[src/rtl/instr_sequencer_pkg.sv]
// Shared CPU definitions: opcodes, microsteps, sequencer states and the control word.
package cpu_pkg;

   localparam int unsigned OPCODE_W = 4;
   localparam int unsigned STEP_W   = 3;

   typedef enum logic [OPCODE_W-1:0] {
      OP_NOP = 4'h0,
      OP_LDA = 4'h1,
      OP_ADD = 4'h2,
      OP_SUB = 4'h3,
      OP_STA = 4'h4,
      OP_LDI = 4'h5,
      OP_JMP = 4'h6,
      OP_JC  = 4'h7,
      OP_JZ  = 4'h8,
      OP_OUT = 4'hE,
      OP_HLT = 4'hF
   } opcode_e;

   typedef enum logic [STEP_W-1:0] {T0, T1, T2, T3, T4} step_e;

   typedef enum logic [1:0] {ST_FETCH, ST_EXEC, ST_HALT} state_e;

   typedef struct packed {
      logic pc_out;
      logic i_out;
      logic ram_out;
      logic a_out;
      logic alu_out;
      logic mar_in;
      logic i_in;
      logic ram_in;
      logic a_in;
      logic b_in;
      logic out_in;
      logic pc_inc;
      logic pc_jump;
      logic alu_sub;
      logic flags_in;
      logic halt;
   } ctrl_t;

   localparam ctrl_t CTRL_NONE = '0;
   localparam ctrl_t CTRL_T0   = '{pc_out: 1'b1, mar_in: 1'b1, default: 1'b0};
   localparam ctrl_t CTRL_HALT = '{halt: 1'b1, default: 1'b0};

   // Last EXEC step that can carry a non-empty word for this opcode.
   function automatic step_e exec_last_step(opcode_e op);
      case (op)
         OP_LDA, OP_STA: return T3;
         OP_ADD, OP_SUB: return T4;
         default:        return T2;
      endcase
   endfunction

endpackage

[src/rtl/instr_sequencer_if.sv]
// Sequencer control bus: step/instruction/flag inputs and the decoded control lines.
interface instr_sequencer_if;
   logic       step_en;
   logic [7:0] instruction;
   logic       carry_flag;
   logic       zero_flag;
   logic       pc_out, i_out, ram_out, a_out, alu_out;
   logic       mar_in, i_in, ram_in, a_in, b_in, out_in;
   logic       pc_inc, pc_jump, alu_sub, flags_in, halt;
   logic [2:0] step;

   modport slave (
      input  step_en, instruction, carry_flag, zero_flag,
      output pc_out, i_out, ram_out, a_out, alu_out,
      output mar_in, i_in, ram_in, a_in, b_in, out_in,
      output pc_inc, pc_jump, alu_sub, flags_in, halt, step
   );

   modport master (
      output step_en, instruction, carry_flag, zero_flag,
      input  pc_out, i_out, ram_out, a_out, alu_out,
      input  mar_in, i_in, ram_in, a_in, b_in, out_in,
      input  pc_inc, pc_jump, alu_sub, flags_in, halt, step
   );
endinterface

[src/rtl/instr_sequencer_rom.sv]
// Combinational microcode: (opcode, step, carry, zero) -> control word.
import cpu_pkg::*;

module microcode_rom (
   input  opcode_e opcode_i,
   input  step_e   step_i,
   input  logic    carry_i,
   input  logic    zero_i,
   output ctrl_t   ctrl_o
);
   always_comb begin
      ctrl_o = CTRL_NONE;
      case (step_i)
         T0: ctrl_o = CTRL_T0;
         T1: begin
            ctrl_o.ram_out = 1'b1;
            ctrl_o.i_in    = 1'b1;
            ctrl_o.pc_inc  = 1'b1;
         end
         T2: case (opcode_i)
            OP_LDA, OP_ADD, OP_SUB, OP_STA: begin
               ctrl_o.i_out  = 1'b1;
               ctrl_o.mar_in = 1'b1;
            end
            OP_LDI: begin
               ctrl_o.i_out = 1'b1;
               ctrl_o.a_in  = 1'b1;
            end
            OP_JMP: begin
               ctrl_o.i_out   = 1'b1;
               ctrl_o.pc_jump = 1'b1;
            end
            // Conditional jumps decode the flags only here, in T2.
            OP_JC: begin
               ctrl_o.i_out   = carry_i;
               ctrl_o.pc_jump = carry_i;
            end
            OP_JZ: begin
               ctrl_o.i_out   = zero_i;
               ctrl_o.pc_jump = zero_i;
            end
            OP_OUT: begin
               ctrl_o.a_out  = 1'b1;
               ctrl_o.out_in = 1'b1;
            end
            OP_HLT:  ctrl_o.halt = 1'b1;
            default: ;
         endcase
         T3: case (opcode_i)
            OP_LDA: begin
               ctrl_o.ram_out = 1'b1;
               ctrl_o.a_in    = 1'b1;
            end
            OP_ADD, OP_SUB: begin
               ctrl_o.ram_out = 1'b1;
               ctrl_o.b_in    = 1'b1;
            end
            OP_STA: begin
               ctrl_o.a_out  = 1'b1;
               ctrl_o.ram_in = 1'b1;
            end
            default: ;
         endcase
         T4: if (opcode_i == OP_ADD || opcode_i == OP_SUB) begin
            ctrl_o.alu_out  = 1'b1;
            ctrl_o.a_in     = 1'b1;
            ctrl_o.flags_in = 1'b1;
            ctrl_o.alu_sub  = (opcode_i == OP_SUB);
         end
         default: ;
      endcase
   end
endmodule

[src/rtl/instr_sequencer.sv]
// Microstep sequencer: FETCH/EXEC/HALT state and step counter around the microcode ROM.
// Define SEQ_EARLY_END_EN to return to T0 as soon as the remaining EXEC steps are empty.
import cpu_pkg::*;

module instr_sequencer (
   input logic              clk,
   input logic              rst_n,
   instr_sequencer_if.slave bus
);
   state_e     state_q, state_d;
   step_e      step_q, step_d, last_step;
   opcode_e    opcode;
   ctrl_t      rom_ctrl, ctrl;
   logic [3:0] operand_unused;

   assign opcode         = opcode_e'(bus.instruction[7:4]);
   assign operand_unused = bus.instruction[3:0];

`ifdef SEQ_EARLY_END_EN
   assign last_step = exec_last_step(opcode);
`else
   assign last_step = T4;
`endif

   microcode_rom u_rom (
      .opcode_i (opcode),
      .step_i   (step_q),
      .carry_i  (bus.carry_flag),
      .zero_i   (bus.zero_flag),
      .ctrl_o   (rom_ctrl)
   );

   always_ff @(posedge clk) begin
      if (!rst_n) begin
         state_q <= ST_FETCH;
         step_q  <= T0;
      end else begin
         state_q <= state_d;
         step_q  <= step_d;
      end
   end

   always_comb begin
      state_d = state_q;
      step_d  = step_q;
      if (bus.step_en) begin
         case (state_q)
            ST_FETCH:
               if (step_q == T0) begin
                  step_d = T1;
               end else begin
                  state_d = ST_EXEC;
                  step_d  = T2;
               end
            // The opcode is not latched, so a live change can leave us past last_step.
            ST_EXEC:
               if (step_q == T2 && opcode == OP_HLT) begin
                  state_d = ST_HALT;
               end else if (step_q >= last_step || step_q == T4) begin
                  state_d = ST_FETCH;
                  step_d  = T0;
               end else begin
                  step_d = step_e'(step_q + 3'd1);
               end
            default: ;
         endcase
      end
   end

   always_comb begin
      ctrl = rom_ctrl;
      if (!rst_n)                  ctrl = CTRL_T0;
      else if (state_q == ST_HALT) ctrl = CTRL_HALT;
   end

   assign bus.pc_out   = ctrl.pc_out;
   assign bus.i_out    = ctrl.i_out;
   assign bus.ram_out  = ctrl.ram_out;
   assign bus.a_out    = ctrl.a_out;
   assign bus.alu_out  = ctrl.alu_out;
   assign bus.mar_in   = ctrl.mar_in;
   assign bus.i_in     = ctrl.i_in;
   assign bus.ram_in   = ctrl.ram_in;
   assign bus.a_in     = ctrl.a_in;
   assign bus.b_in     = ctrl.b_in;
   assign bus.out_in   = ctrl.out_in;
   assign bus.pc_inc   = ctrl.pc_inc;
   assign bus.pc_jump  = ctrl.pc_jump;
   assign bus.alu_sub  = ctrl.alu_sub;
   assign bus.flags_in = ctrl.flags_in;
   assign bus.halt     = ctrl.halt;
   assign bus.step     = step_q;
endmodule

[src/flat_wrapper.sv]
// flat-port wrapper written by rule: the top's interface ports become plain ports
module instr_sequencer_flat 
  (clk, rst_n, bus_step_en, bus_instruction, bus_carry_flag, bus_zero_flag, bus_pc_out, bus_i_out, bus_ram_out, bus_a_out, bus_alu_out, bus_mar_in, bus_i_in, bus_ram_in, bus_a_in, bus_b_in, bus_out_in, bus_pc_inc, bus_pc_jump, bus_alu_sub, bus_flags_in, bus_halt, bus_step);
  instr_sequencer_if bus_i ();
  input logic clk;
  input logic rst_n;
  input wire logic [$bits(bus_i.step_en)-1:0] bus_step_en;
  input wire logic [$bits(bus_i.instruction)-1:0] bus_instruction;
  input wire logic [$bits(bus_i.carry_flag)-1:0] bus_carry_flag;
  input wire logic [$bits(bus_i.zero_flag)-1:0] bus_zero_flag;
  output wire logic [$bits(bus_i.pc_out)-1:0] bus_pc_out;
  output wire logic [$bits(bus_i.i_out)-1:0] bus_i_out;
  output wire logic [$bits(bus_i.ram_out)-1:0] bus_ram_out;
  output wire logic [$bits(bus_i.a_out)-1:0] bus_a_out;
  output wire logic [$bits(bus_i.alu_out)-1:0] bus_alu_out;
  output wire logic [$bits(bus_i.mar_in)-1:0] bus_mar_in;
  output wire logic [$bits(bus_i.i_in)-1:0] bus_i_in;
  output wire logic [$bits(bus_i.ram_in)-1:0] bus_ram_in;
  output wire logic [$bits(bus_i.a_in)-1:0] bus_a_in;
  output wire logic [$bits(bus_i.b_in)-1:0] bus_b_in;
  output wire logic [$bits(bus_i.out_in)-1:0] bus_out_in;
  output wire logic [$bits(bus_i.pc_inc)-1:0] bus_pc_inc;
  output wire logic [$bits(bus_i.pc_jump)-1:0] bus_pc_jump;
  output wire logic [$bits(bus_i.alu_sub)-1:0] bus_alu_sub;
  output wire logic [$bits(bus_i.flags_in)-1:0] bus_flags_in;
  output wire logic [$bits(bus_i.halt)-1:0] bus_halt;
  output wire logic [$bits(bus_i.step)-1:0] bus_step;
  assign bus_i.step_en = bus_step_en;
  assign bus_i.instruction = bus_instruction;
  assign bus_i.carry_flag = bus_carry_flag;
  assign bus_i.zero_flag = bus_zero_flag;
  assign bus_pc_out = bus_i.pc_out;
  assign bus_i_out = bus_i.i_out;
  assign bus_ram_out = bus_i.ram_out;
  assign bus_a_out = bus_i.a_out;
  assign bus_alu_out = bus_i.alu_out;
  assign bus_mar_in = bus_i.mar_in;
  assign bus_i_in = bus_i.i_in;
  assign bus_ram_in = bus_i.ram_in;
  assign bus_a_in = bus_i.a_in;
  assign bus_b_in = bus_i.b_in;
  assign bus_out_in = bus_i.out_in;
  assign bus_pc_inc = bus_i.pc_inc;
  assign bus_pc_jump = bus_i.pc_jump;
  assign bus_alu_sub = bus_i.alu_sub;
  assign bus_flags_in = bus_i.flags_in;
  assign bus_halt = bus_i.halt;
  assign bus_step = bus_i.step;
  instr_sequencer u_core (.clk(clk), .rst_n(rst_n), .bus(bus_i));
endmodule
[config.mk]
export PLATFORM = ihp-sg13g2
export DESIGN_NAME = instr_sequencer_flat
export DESIGN_NICKNAME = d
export VERILOG_FILES = /design/src/rtl/instr_sequencer_pkg.sv /design/src/rtl/instr_sequencer_if.sv /design/src/rtl/instr_sequencer_rom.sv /design/src/rtl/instr_sequencer.sv /design/src/flat_wrapper.sv
export SDC_FILE = /design/constraint.sdc
export NUM_CORES = 1
export LEC_CHECK = 0
export BUFFER_PORTS_ARGS = -buffer_cell sg13g2_buf_2
export CAP_MARGIN = 5
export CELL_PAD_IN_SITES_DETAIL_PLACEMENT = 0
export CELL_PAD_IN_SITES_GLOBAL_PLACEMENT = 1
export CORE_AREA = 18 18 81 84
export DETAILED_ROUTE_END_ITERATION = 10
export DIE_AREA = 0 0 99 102
export GPL_TIMING_DRIVEN = 0
export PLACE_DENSITY = 0.84
export SYNTH_ARGS = -nofsm -noshare
export SYNTH_HDL_FRONTEND = slang
export SYNTH_HIERARCHICAL = 1
export SYNTH_SLANG_ARGS = --single-unit
[constraint.sdc]
create_clock -name clk -period 0.8 [get_ports clk]
set_input_delay 0 -clock clk [delete_from_list [all_inputs] [get_ports clk]]
set_output_delay 0 -clock clk [all_outputs]
set_load 0.02 [all_outputs]
==> results.tsv, run 1 <==
stage	metric	value	unit
clock_network	clk sinks	5	
logic_synthesis	Distinct cells, synth	27	
global_route	initial antenna violation count	0	
outcome	outcome	finished with violations	
clock_network	# hold bufs at CTS	0	
global_route	first-pass GRT wire length	5688	µm
logic_synthesis	Synth top area share	20.80	%
logic_synthesis	dominant cell type by area after synthesis	dfrbpq_1	
clock_network	CTS buffer count	3	
logic_synthesis	Top FF cell, synth	dfrbpq_1	
final_layout	Filler Cells Inserted	247	
timing	Final min period	1007	ps
global_route	largest net degree at the start of global routing	9	
drt	Avg WL per Cell	21.41	µm
timing	relative slew slack	92.69	%
timing	fmax	992.8	MHz
clock_network	TritonCTS clock tree	done	
setup_path	critical-path cell list	buf_8 -> nor2b_2 -> buf_1 -> nand4_1 -> nand2b_1 -> and2_1 -> buf_8	
drt	WL Metal4	82	µm
floorplanning	Well Taps	0	
power_and_ir_drop	VDD IR max	3.856	mV
floorplanning	die width	99	µm
setup_path	FF-to-FF setup slack	-150	ps
floorplanning	Ports	32	
timing	RSZ-0062 raised after global routing	true	
drt	DR vias/cell	5.309	
logic_synthesis	sequential area share after synthesis	20.80	%
setup_path	critical path's top delay family	simple AND/OR/NAND/NOR gates	
timing	Slew Viols, Final	0	
global_route	vias in the first global route	865	
drt	Initial DRC Count	55	
min_path	Worst Hold Class	input port to register	
floorplanning	core area	4010	µm²
placement	Final GP Congestion	0.5100	
logic_synthesis	top cells by area, synth	dfrbpq_1 21%, and2_1 14%, o21ai_1 6.9%, a21oi_1 5.4%, nand4_1 4.6%	
drt	Metal2 wire length	2060	µm
setup_path	critical path required time	800	ps
setup_path	Max stage delay on crit path	210	ps
timing	worst-margin pin slew	183.2	ps
floorplanning	initial core utilization	29.37	%
drt	Metal3 wire len	1325	µm
global_route	total global-route track usage	4.975	%
logic_synthesis	Synth Warn #	5	
timing	Final period util	125.9	%
job	Maximum Capacitance Violations	0	
placement	Placed Cells	141	
setup_path	critical path class	register to output pin	
global_route	grt total ovfl	0	
logic_synthesis	Post-Synthesis Cell Area	1178	µm²
setup_path	CP Max Fanout	3	
drt	Antenna Nets Post-Route	0	
final_layout	Final Net Count	176	
setup_path	Startpoint Class	register	
power_and_ir_drop	Pwr Density	391.6	nW/µm²
setup_path	most used cell, CP	buf_8	
drt	total number of vias	860	
timing	max-fanout violation count	0	
placement	detailed placer's ending HPWL	2433	µm
timing	Final Worst Setup Slack	-207.3	ps
drt	first-pass detailed-route iteration total	4	
drt	Post-Route WL	3468	µm
outcome	failing checks	negative setup slack	
setup_path	WP data arrival	1010	ps
final_layout	multi-input logic area	896.3	µm²
floorplanning	die area	10100	µm²
placement	I/O Buffers	26	
logic_synthesis	register bit count reported by yosys	5	
final_layout	Finished Layout Cells	162	
final_layout	fin area	2101	µm²
final_layout	share of cells above drive strength 1	42.59	%
drt	DR top layer	Metal4	
clock_network	Max clock buf depth	2	
setup_path	Crit. End Element	output pin	
final_layout	antenna cells	0	
clock_network	Reg clk slew, reported paths	40	ps
placement	Cell Area, Placed	1513	µm²
clock_network	latest clock arrival within the worst-skew pair	150	ps
clock_network	root buffer cell	buf_2	
final_layout	Layout Utilization	52.40	%
logic_synthesis	Post-Syn Instances	102	
final_layout	Layout area overhead	78.43	%
logic_synthesis	most frequent cell after synthesis	and2_1	
final_layout	register area	254.0	µm²
drt	DRC	0	
timing	final setup fails	19	
power_and_ir_drop	static leakage	139.2	nW
setup_path	Bufs and invs on worst path	3	
logic_synthesis	Post-synth top cells	18 x and2_1, 9 x o21ai_1, 8 x inv_1, 7 x a21oi_1	
setup_path	slowest cell on the critical path	dfrbpq_2	
logic_synthesis	Avg Synthesized Cell Area	11.54	µm²
clock_network	H-Tree Depth	1	
timing	Layout Skew	9.607	ps
floorplanning	FP Rows	17	
timing	Final Hold Fails	0	
floorplanning	Die Height	102	µm
[report_power, final]
part / internal, W / total, W / switching (W)
Clock: 0.0000773 / 0.000144 / 0.0000663
Combinational: 0.000169 / 0.000313 / 0.000144
Sequential: 0.000357 / 0.000366 / 0.00000931
[final cells by class]
cell class,count,share of cell area (%)
plain buffers,4,2.936
clock inverters,1,0.2591
repair buffers,52,36.79
tie cells,5,1.727
inverters,8,2.245
flip-flops and latches,5,12.09
clock buffers,3,1.295
multi-input cells,84,42.66
[tightest hold or removal path: cells and delay by family]
kind                   cells  cell delay [ps]
buffers and inverters      1               60
and+or+nand+nor            2              100
AOI/OAI and AO/OA          1               70
[cell usage in the layout (no fill, tap or decap), types with 6 or more instances in the layout]
cell      synthesis  layout
buf_2             0      22
buf_8             1      19
and2_1           18      18
buf_1             2      15
o21ai_1           9       9
inv_1             8       7
nand2b_1          6       6
[registers in the layout, indices dropped and copies added, names as in the netlist]
| register | cells |
|---|---|
| u_core/bus.step | 3 |
| u_core/state_q | 2 |
[stage by stage]
step	setup slack [ps]	setup TNS (ps)	hold WS, ps	total power, W
3_5_place_dp	-209.2	-2454	195.9	0.0005730
3_3_place_gp	-97.27	-448.4	171.1	0.0005572
2_1_floorplan	7.387	0	127.9	0.0004964
4_1_cts	-178.0	-2278	120.5	0.0008045
5_1_grt	-246.2	-3783	139.9	0.0008617
6_report	-207.3	-2466	118.7	0.0008228
[metal layers]
layer	up-vias	global-route usage (%)
Metal1	462	-
Metal4	0	0
Metal2	375	13.49
Metal5	-	0
Metal3	23	7.061
[timing repair]
| item | in CTS | in global routing |
|---|---|---|
| setup buffers | 13 | 5 |
| gates resized for setup | 42 | 14 |
| hold endpoints to repair | 0 | 0 |
| pin swaps | 16 | 14 |
| setup endpoints to repair | 20 | 21 |
| gates cloned | 0 | 0 |
[cell families after synthesis]
logic type	share of synthesized area [%]
flip-flops	20.80
buffers and inverters	8.167
XOR/XNOR	1.233
multiplexers	3.082
AND/OR/NAND/NOR	52.85
other	0.6164
AO/OA/AOI/OAI	13.25
[final timing paths]
path	start	to	cells past startpoint
setup / recovery	u_core/bus.step[1]	bus_a_in	7
hold / removal	bus_step_en	u_core/state_q[1]	4
setup reg to reg	u_core/bus.step[1]	u_core/bus.step[0]	6
hold reg to reg	u_core/state_q[1]	u_core/state_q[1]	3
Power figures use the tool's default switching activity.
==> inputs of run 2 (changes only) <==
--- a/config.mk
+++ b/config.mk
@@ -5,15 +5,15 @@
 export SDC_FILE = /design/constraint.sdc
 export NUM_CORES = 1
 export LEC_CHECK = 0
+export ABC_AREA = 1
 export BUFFER_PORTS_ARGS = -buffer_cell sg13g2_buf_2
 export CAP_MARGIN = 5
 export CELL_PAD_IN_SITES_DETAIL_PLACEMENT = 0
 export CELL_PAD_IN_SITES_GLOBAL_PLACEMENT = 1
-export CORE_AREA = 18 18 81 84
+export CORE_UTILIZATION = 31
 export DETAILED_ROUTE_END_ITERATION = 10
-export DIE_AREA = 0 0 99 102
 export GPL_TIMING_DRIVEN = 0
-export PLACE_DENSITY = 0.84
+export PLACE_DENSITY = 0.87
 export SYNTH_ARGS = -nofsm -noshare
 export SYNTH_HDL_FRONTEND = slang
 export SYNTH_HIERARCHICAL = 1
==> results.tsv, run 2 <==
stage	metric	value	unit
setup_path	critical path required time	800	ps
logic_synthesis	Post-Synthesis Cell Area	1265	µm²
outcome	outcome	finished with violations	
power_and_ir_drop	static leakage	117.6	nW
timing	Layout Skew	6.883	ps
placement	Placed Cells	166	
global_route	grt total ovfl	0	
drt	DR vias/cell	4.834	
setup_path	critical path's top delay family	simple AND/OR/NAND/NOR gates	
floorplanning	Die Height	98.87	µm
clock_network	TritonCTS clock tree	done	
floorplanning	core area	3832	µm²
drt	DRC	0	
power_and_ir_drop	Sw Ratio	29.38	%
job	Maximum Capacitance Violations	0	
outcome	failing checks	negative setup slack	
global_route	vias in the first global route	949	
power_and_ir_drop	P_sw	0.0002667	W
min_path	Worst Hold Class	input port to register	
global_route	first-pass GRT wire length	5544	µm
final_layout	Layout area overhead	72.31	%
timing	fmax	1000	MHz
final_layout	Filler Cells Inserted	243	
drt	total number of vias	933	
logic_synthesis	Post-Syn Instances	130	
drt	Post-Route WL	3429	µm
floorplanning	die area	9775	µm²
power_and_ir_drop	Comb pwr share	42.8	%
timing	final setup fails	20	
setup_path	Max stage delay on crit path	190	ps
clock_network	H-Tree Depth	1	
setup_path	Startpoint Class	register	
clock_network	CTS buffer count	3	
floorplanning	initial core utilization	33.00	%
setup_path	critical path class	register to output pin	
logic_synthesis	sequential area share after synthesis	19.37	%
final_layout	register area	254.0	µm²
power_and_ir_drop	Internal Pwr Total	0.0006409	W
floorplanning	FP Rows	16	
setup_path	CP Max Fanout	5	
clock_network	# hold bufs at CTS	0	
logic_synthesis	compound-cell area share of the yosys netlist	7.461	%
power_and_ir_drop	Clk network pwr share	16.1	%
final_layout	most common cell after layout, fill and taps aside	buf_2	
timing	Final Worst Setup Slack	-199.6	ps
global_route	total global-route track usage	5.161	%
timing	worst-margin pin slew	169.3	ps
setup_path	Bufs and invs on worst path	3	
power_and_ir_drop	sequential share of power	41.1	%
setup_path	FF-to-FF setup slack	-150	ps
setup_path	slowest cell on the critical path	dfrbpq_2	
setup_path	most used cell, CP	nand2_1	
timing	Slew Viols, Final	0	
placement	Final GP Congestion	0.4768	
logic_synthesis	mux contribution to synthesized area	0	%
clock_network	root buffer cell	buf_2	
final_layout	multi-input logic area	970.7	µm²
drt	Antenna Nets Post-Route	0	
logic_synthesis	Synth Warn #	5	
logic_synthesis	post-synthesis simple-gate area fraction	60.69	%
logic_synthesis	most frequent cell after synthesis	nand2_1	
logic_synthesis	top cells by area, synth	dfrbpq_1 19%, nand2_1 17%, nor2b_1 12%, nor2_1 11%, inv_1 8.2%	
final_layout	antenna cells	0	
logic_synthesis	xor/xnor share of the synthesized area	0	%
floorplanning	die width	98.87	µm
min_path	Worst Hold Depth	3	
timing	Final period util	124.9	%
logic_synthesis	Top FF cell, synth	dfrbpq_1	
final_layout	most frequent cells in the layout	27 x buf_2, 23 x nand2_1, 17 x buf_1	
timing	Final min period	999.6	ps
drt	Initial DRC Count	37	
setup_path	critical-path cell list	buf_8 -> buf_4 -> nand3_1 -> nand2_1 -> nand2_1 -> nand2_1 -> nor2b_2 -> buf_8	
min_path	Hold Startpoint	rst_n	
final_layout	number of flip-flops in the largest register	3	
clock_network	Max clock buf depth	2	
min_path	Min-Delay Endpoint	u_core/bus.step[2]	
logic_synthesis	Synth top area share	19.37	%
setup_path	Crit. End Element	output pin	
logic_synthesis	Post-synth top cells	30 x nand2_1, 19 x inv_1, 19 x nor2_1, 17 x nor2b_1, 9 x nand3_1	
timing	Final Hold Fails	0	
clock_network	latest clock arrival within the worst-skew pair	150	ps
setup_path	Crit Reg-Reg Startpoint	u_core/bus.step[1]	
setup_path	WP data arrival	1000	ps
logic_synthesis	dominant combinational cell family by area after synthesis	simple AND/OR/NAND/NOR gates	
floorplanning	Ports	32	
logic_synthesis	register bit count reported by yosys	5	
placement	I/O Buffers	27	
drt	Avg WL per Cell	17.77	µm
drt	WL Metal4	110	µm
floorplanning	Well Taps	0	
final_layout	Finished Layout Cells	193	
logic_synthesis	dominant cell type by area after synthesis	dfrbpq_1	
global_route	initial antenna violation count	0	
timing	max-fanout violation count	0	
final_layout	share of cells above drive strength 1	46.63	%
drt	first-pass detailed-route iteration total	4	
timing	relative slew slack	93.25	%
placement	detailed placer's ending HPWL	2510	µm
clock_network	clk sinks	5	
setup_path	worst r2r path cells	9	
power_and_ir_drop	Pwr Density	416.5	nW/µm²
setup_path	CP Depth	8	
logic_synthesis	Avg Synthesized Cell Area	9.728	µm²
logic_synthesis	Distinct cells, synth	22	
clock_network	Reg clk slew, reported paths	40	ps
timing	Hold Worst Slack	32.55	ps
timing	RSZ-0062 raised after global routing	true	
power_and_ir_drop	VDD IR max	4.714	mV
drt	Metal3 wire len	1463	µm
drt	Metal2 wire length	1855	µm
setup_path	reg2reg end	u_core/bus.step[1]	
final_layout	Final Net Count	207	
global_route	largest net degree at the start of global routing	9	
[run 2: cell count changes after synthesis, sizes merged, moves of 3 or more]
cell | previous run | this run
nand2 | 4 | 32
and2 | 18 | 0
nor2 | 7 | 21
inv | 8 | 21
nor2b | 8 | 17
nand3 | 1 | 9
o21ai | 9 | 3
or2 | 4 | 0
a21oi | 7 | 4
nand4 | 5 | 2
[run 2: worst max-delay path by stage]
stage                       startpoint                  to
floorplan           u_core/bus.step[1]   u_core/state_q[1]
global placement    u_core/bus.step[1]  u_core/bus.step[1]
detailed placement  u_core/bus.step[1]  u_core/bus.step[1]
CTS                 u_core/bus.step[1]           bus_a_out
global route        u_core/bus.step[1]            bus_a_in
finish              u_core/bus.step[1]            bus_a_in
[run 2: logic make-up (layout without fill, tap and decap cells)]
family	after synthesis	count (layout)
buffers and inverters	24	83
and+or+nand+nor	91	91
other	1	5
AOI/OAI and AO/OA	9	9
DFF	5	5
[run 2: tightest hold or removal path, stage by stage]
cell	delay (ps)
buf_2	80
nand2_1	40
nor2b_1	30
[run 2: routing by layer]
metal	global-route usage (%)	share of wire, %	vias up
Metal5	0	0	-
Metal1	-	-	519
Metal2	14.22	54	395
Metal4	0	3.2	0
Metal3	7.321	43	19
[run 2: cell type report]
| class | count | share of cell area [%] |
|---|---|---|
| Buffer | 3 | 1.749 |
| Tie cell | 5 | 1.665 |
| Clock buffer | 3 | 1.249 |
| Multi-Input combinational cell | 100 | 44.55 |
| Clock inverter | 1 | 0.2498 |
| Sequential cell | 5 | 11.66 |
| Timing Repair Buffer | 55 | 32.47 |
| Inverter | 21 | 6.411 |
[run 2: what timing repair did]
action / 4_1_cts / 5_1_grt
pin swaps: 9 / 11
endpoints found under the setup margin: 21 / 21
gates resized for setup: 36 / 32
setup buffers: 21 / 5
[run 2: through the flow]
stage | TNS [ps] | worst slack, ps | power [W] | cell area [µm²] | util, %
floorplan | -180.1 | -51.25 | 0.0005371 | 1306 | -
global placement | -787.5 | -119.3 | 0.0006077 | 1551 | 40.48
detailed placement | -4939 | -375.5 | 0.0006216 | 1588 | 41.43
CTS | -3286 | -211.1 | 0.0008600 | 1974 | 51.52
global route | -4691 | -313.7 | 0.0009702 | 2179 | 56.87
finish | -2974 | -199.6 | 0.0009077 | 2179 | 56.87
[run 2: power groups by stage]
stage	Clock, W	Sequential (W)	Combinational, W
floorplan	0	0.000393	0.000144
global placement	0	0.000393	0.000214
detailed placement	0	0.000374	0.000247
CTS	0.000153	0.000372	0.000335
global route	0.000172	0.000373	0.000425
finish	0.000146	0.000373	0.000389
==> inputs of run 3 (changes only) <==
--- a/config.mk
+++ b/config.mk
@@ -13,7 +13,7 @@
 export CORE_UTILIZATION = 31
 export DETAILED_ROUTE_END_ITERATION = 10
 export GPL_TIMING_DRIVEN = 0
-export PLACE_DENSITY = 0.87
+export PLACE_DENSITY = 0.79
 export SYNTH_ARGS = -nofsm -noshare
 export SYNTH_HDL_FRONTEND = slang
 export SYNTH_HIERARCHICAL = 1
==> results.tsv, run 3 (same netlist as run 2, synthesis figures left out) <==
stage	metric	value	unit
outcome	outcome	finished with violations	
outcome	failing checks	negative setup slack	
floorplanning	die area	9775	µm²
timing	Final period util	127.7	%
setup_path	CP Max Fanout	4	
drt	Antenna Nets Post-Route	0	
floorplanning	Ports	32	
floorplanning	core area	3832	µm²
clock_network	CTS buffer count	3	
clock_network	# hold bufs at CTS	0	
setup_path	critical path's top delay family	buffers and inverters	
drt	DR vias/cell	4.701	
final_layout	most frequent cells in the layout	26 x buf_2, 24 x nand2_1, 22 x buf_1	
placement	Cell Area, Placed	1588	µm²
clock_network	TritonCTS clock tree	done	
placement	Final GP Congestion	0.4977	
setup_path	critical-path cell list	buf_8 -> buf_8 -> nor2_2 -> nand4_1 -> buf_2 -> nor2_2 -> nor2b_1 -> buf_2	
clock_network	clk sinks	5	
final_layout	Filler Cells Inserted	237	
power_and_ir_drop	Pwr Density	412.9	nW/µm²
drt	first-pass detailed-route iteration total	4	
placement	detailed placer's ending HPWL	2435	µm
power_and_ir_drop	static leakage	118.2	nW
timing	fmax	979.1	MHz
timing	RSZ-0062 raised after global routing	true	
timing	worst-margin pin slew	154.9	ps
final_layout	most common cell after layout, fill and taps aside	buf_2	
final_layout	register area	254.0	µm²
floorplanning	FP Rows	16	
floorplanning	initial core utilization	33.00	%
placement	I/O Buffers	27	
final_layout	fin area	2201	µm²
timing	Slew Viols, Final	0	
clock_network	Reg clk slew, reported paths	40	ps
drt	Initial DRC Count	68	
setup_path	Bufs and invs on worst path	4	
power_and_ir_drop	Comb pwr share	43.2	%
power_and_ir_drop	Sw Ratio	29.11	%
drt	Post-Route WL	3359	µm
placement	pre-CTS WS	-392.9	ps
min_path	Worst Hold Class	input port to register	
global_route	vias in the first global route	993	
global_route	initial antenna violation count	0	
power_and_ir_drop	VDD IR max	9.333	mV
setup_path	critical path class	register to output pin	
power_and_ir_drop	Clk network pwr share	15.9	%
clock_network	Max clock buf depth	2	
timing	max-fanout violation count	0	
drt	DRC	0	
clock_network	latest clock arrival within the worst-skew pair	150	ps
power_and_ir_drop	Internal Pwr Total	0.0006441	W
floorplanning	Well Taps	0	
power_and_ir_drop	P_sw	0.0002645	W
setup_path	Startpoint Class	register	
final_layout	antenna cells	0	
timing	Final Hold Fails	0	
drt	total number of vias	926	
setup_path	slowest cell on the critical path	dfrbpq_2	
global_route	largest net degree at the start of global routing	9	
power_and_ir_drop	overall power	0.0009087	W
final_layout	multi-input logic area	970.7	µm²
global_route	first-pass GRT wire length	5673	µm
setup_path	WP data arrival	1020	ps
setup_path	Max stage delay on crit path	190	ps
global_route	total global-route track usage	5.106	%
final_layout	number of flip-flops in the largest register	3	
final_layout	Layout area overhead	74.03	%
timing	final setup fails	20	
timing	Final min period	1021	ps
power_and_ir_drop	sequential share of power	40.8	%
final_layout	Final Net Count	211	
floorplanning	Die Height	98.87	µm
clock_network	H-Tree Depth	1	
clock_network	root buffer cell	buf_2	
timing	relative slew slack	93.82	%
setup_path	critical path required time	800	ps
floorplanning	die width	98.87	µm
job	Maximum Capacitance Violations	0	
setup_path	Crit. End Element	output pin	
final_layout	share of cells above drive strength 1	45.69	%
drt	Avg WL per Cell	17.05	µm
timing	Layout Skew	6.290	ps
global_route	grt total ovfl	0	
timing	Final Worst Setup Slack	-221.3	ps
==> run 3: cell count changes in the layout (fill, tap and decap cells not counted), sizes merged <==
cell  previous run  this run
buf             61        65
==> run 3: tightest hold or removal path: stages <==
cell and delay (ps):
buf_2 90, nand2_1 50, nor2b_1 30
==> run 3: final cells by class <==
| cell class | instances | share of cell area, % |
|---|---|---|
| multi-input cells | 100 | 44.11 |
| repair buffers | 59 | 33.39 |
| flip-flops and latches | 5 | 11.54 |
| inverters | 21 | 6.101 |
| plain buffers | 3 | 1.731 |
| tie cells | 5 | 1.649 |
| clock buffers | 3 | 1.237 |
| clock inverters | 1 | 0.2473 |
==> run 3: timing repair <==
item | 4_1_cts | 5_1_grt
hold endpoints to repair | 0 | 0
pin swaps | 12 | 14
setup endpoints to repair | 21 | 22
setup buffers | 27 | 2
resized for setup | 38 | 27
==> run 3: worst paths after layout <==
path / depth (start not counted) / start / to / slack (ps)
worst max-delay path: 8 / u_core/bus.step[1] / bus_alu_sub / -220
worst min-delay path: 3 / rst_n / u_core/bus.step[2] / 50
worst max register to register: 9 / u_core/bus.step[0] / u_core/bus.step[1] / -150
worst min register to register: 3 / u_core/state_q[1] / u_core/state_q[1] / 410
==> run 3: per-stage QoR <==
stage	hold WS (ps)	TNS [ps]	util, %	instances
finish	45.15	-3304	57.43	197
global route	38.18	-5060	57.43	197
CTS	41.29	-3133	52.18	195
detailed placement	194.0	-5361	41.43	166
global placement	193.0	-824.0	40.48	161
floorplan	85.78	-180.1	-	134
==> run 3: power groups by stage <==
stage	sequential [W]	combinational [W]	clock, W
CTS	0.000371	0.000335	0.000149
detailed placement	0.000375	0.000247	0
global route	0.000372	0.000430	0.000170
global placement	0.000394	0.000216	0
floorplan	0.000393	0.000144	0
finish	0.000371	0.000393	0.000145
==> run 3: routing by layer <==
metal / vias to the layer above / wire length (µm) / GRT usage, %
Metal4: 0 / 71 / 0
Metal3: 15 / 1297 / 7.091
Metal5: - / 0 / 0
Metal1: 531 / - / -
Metal2: 380 / 1990 / 14.27
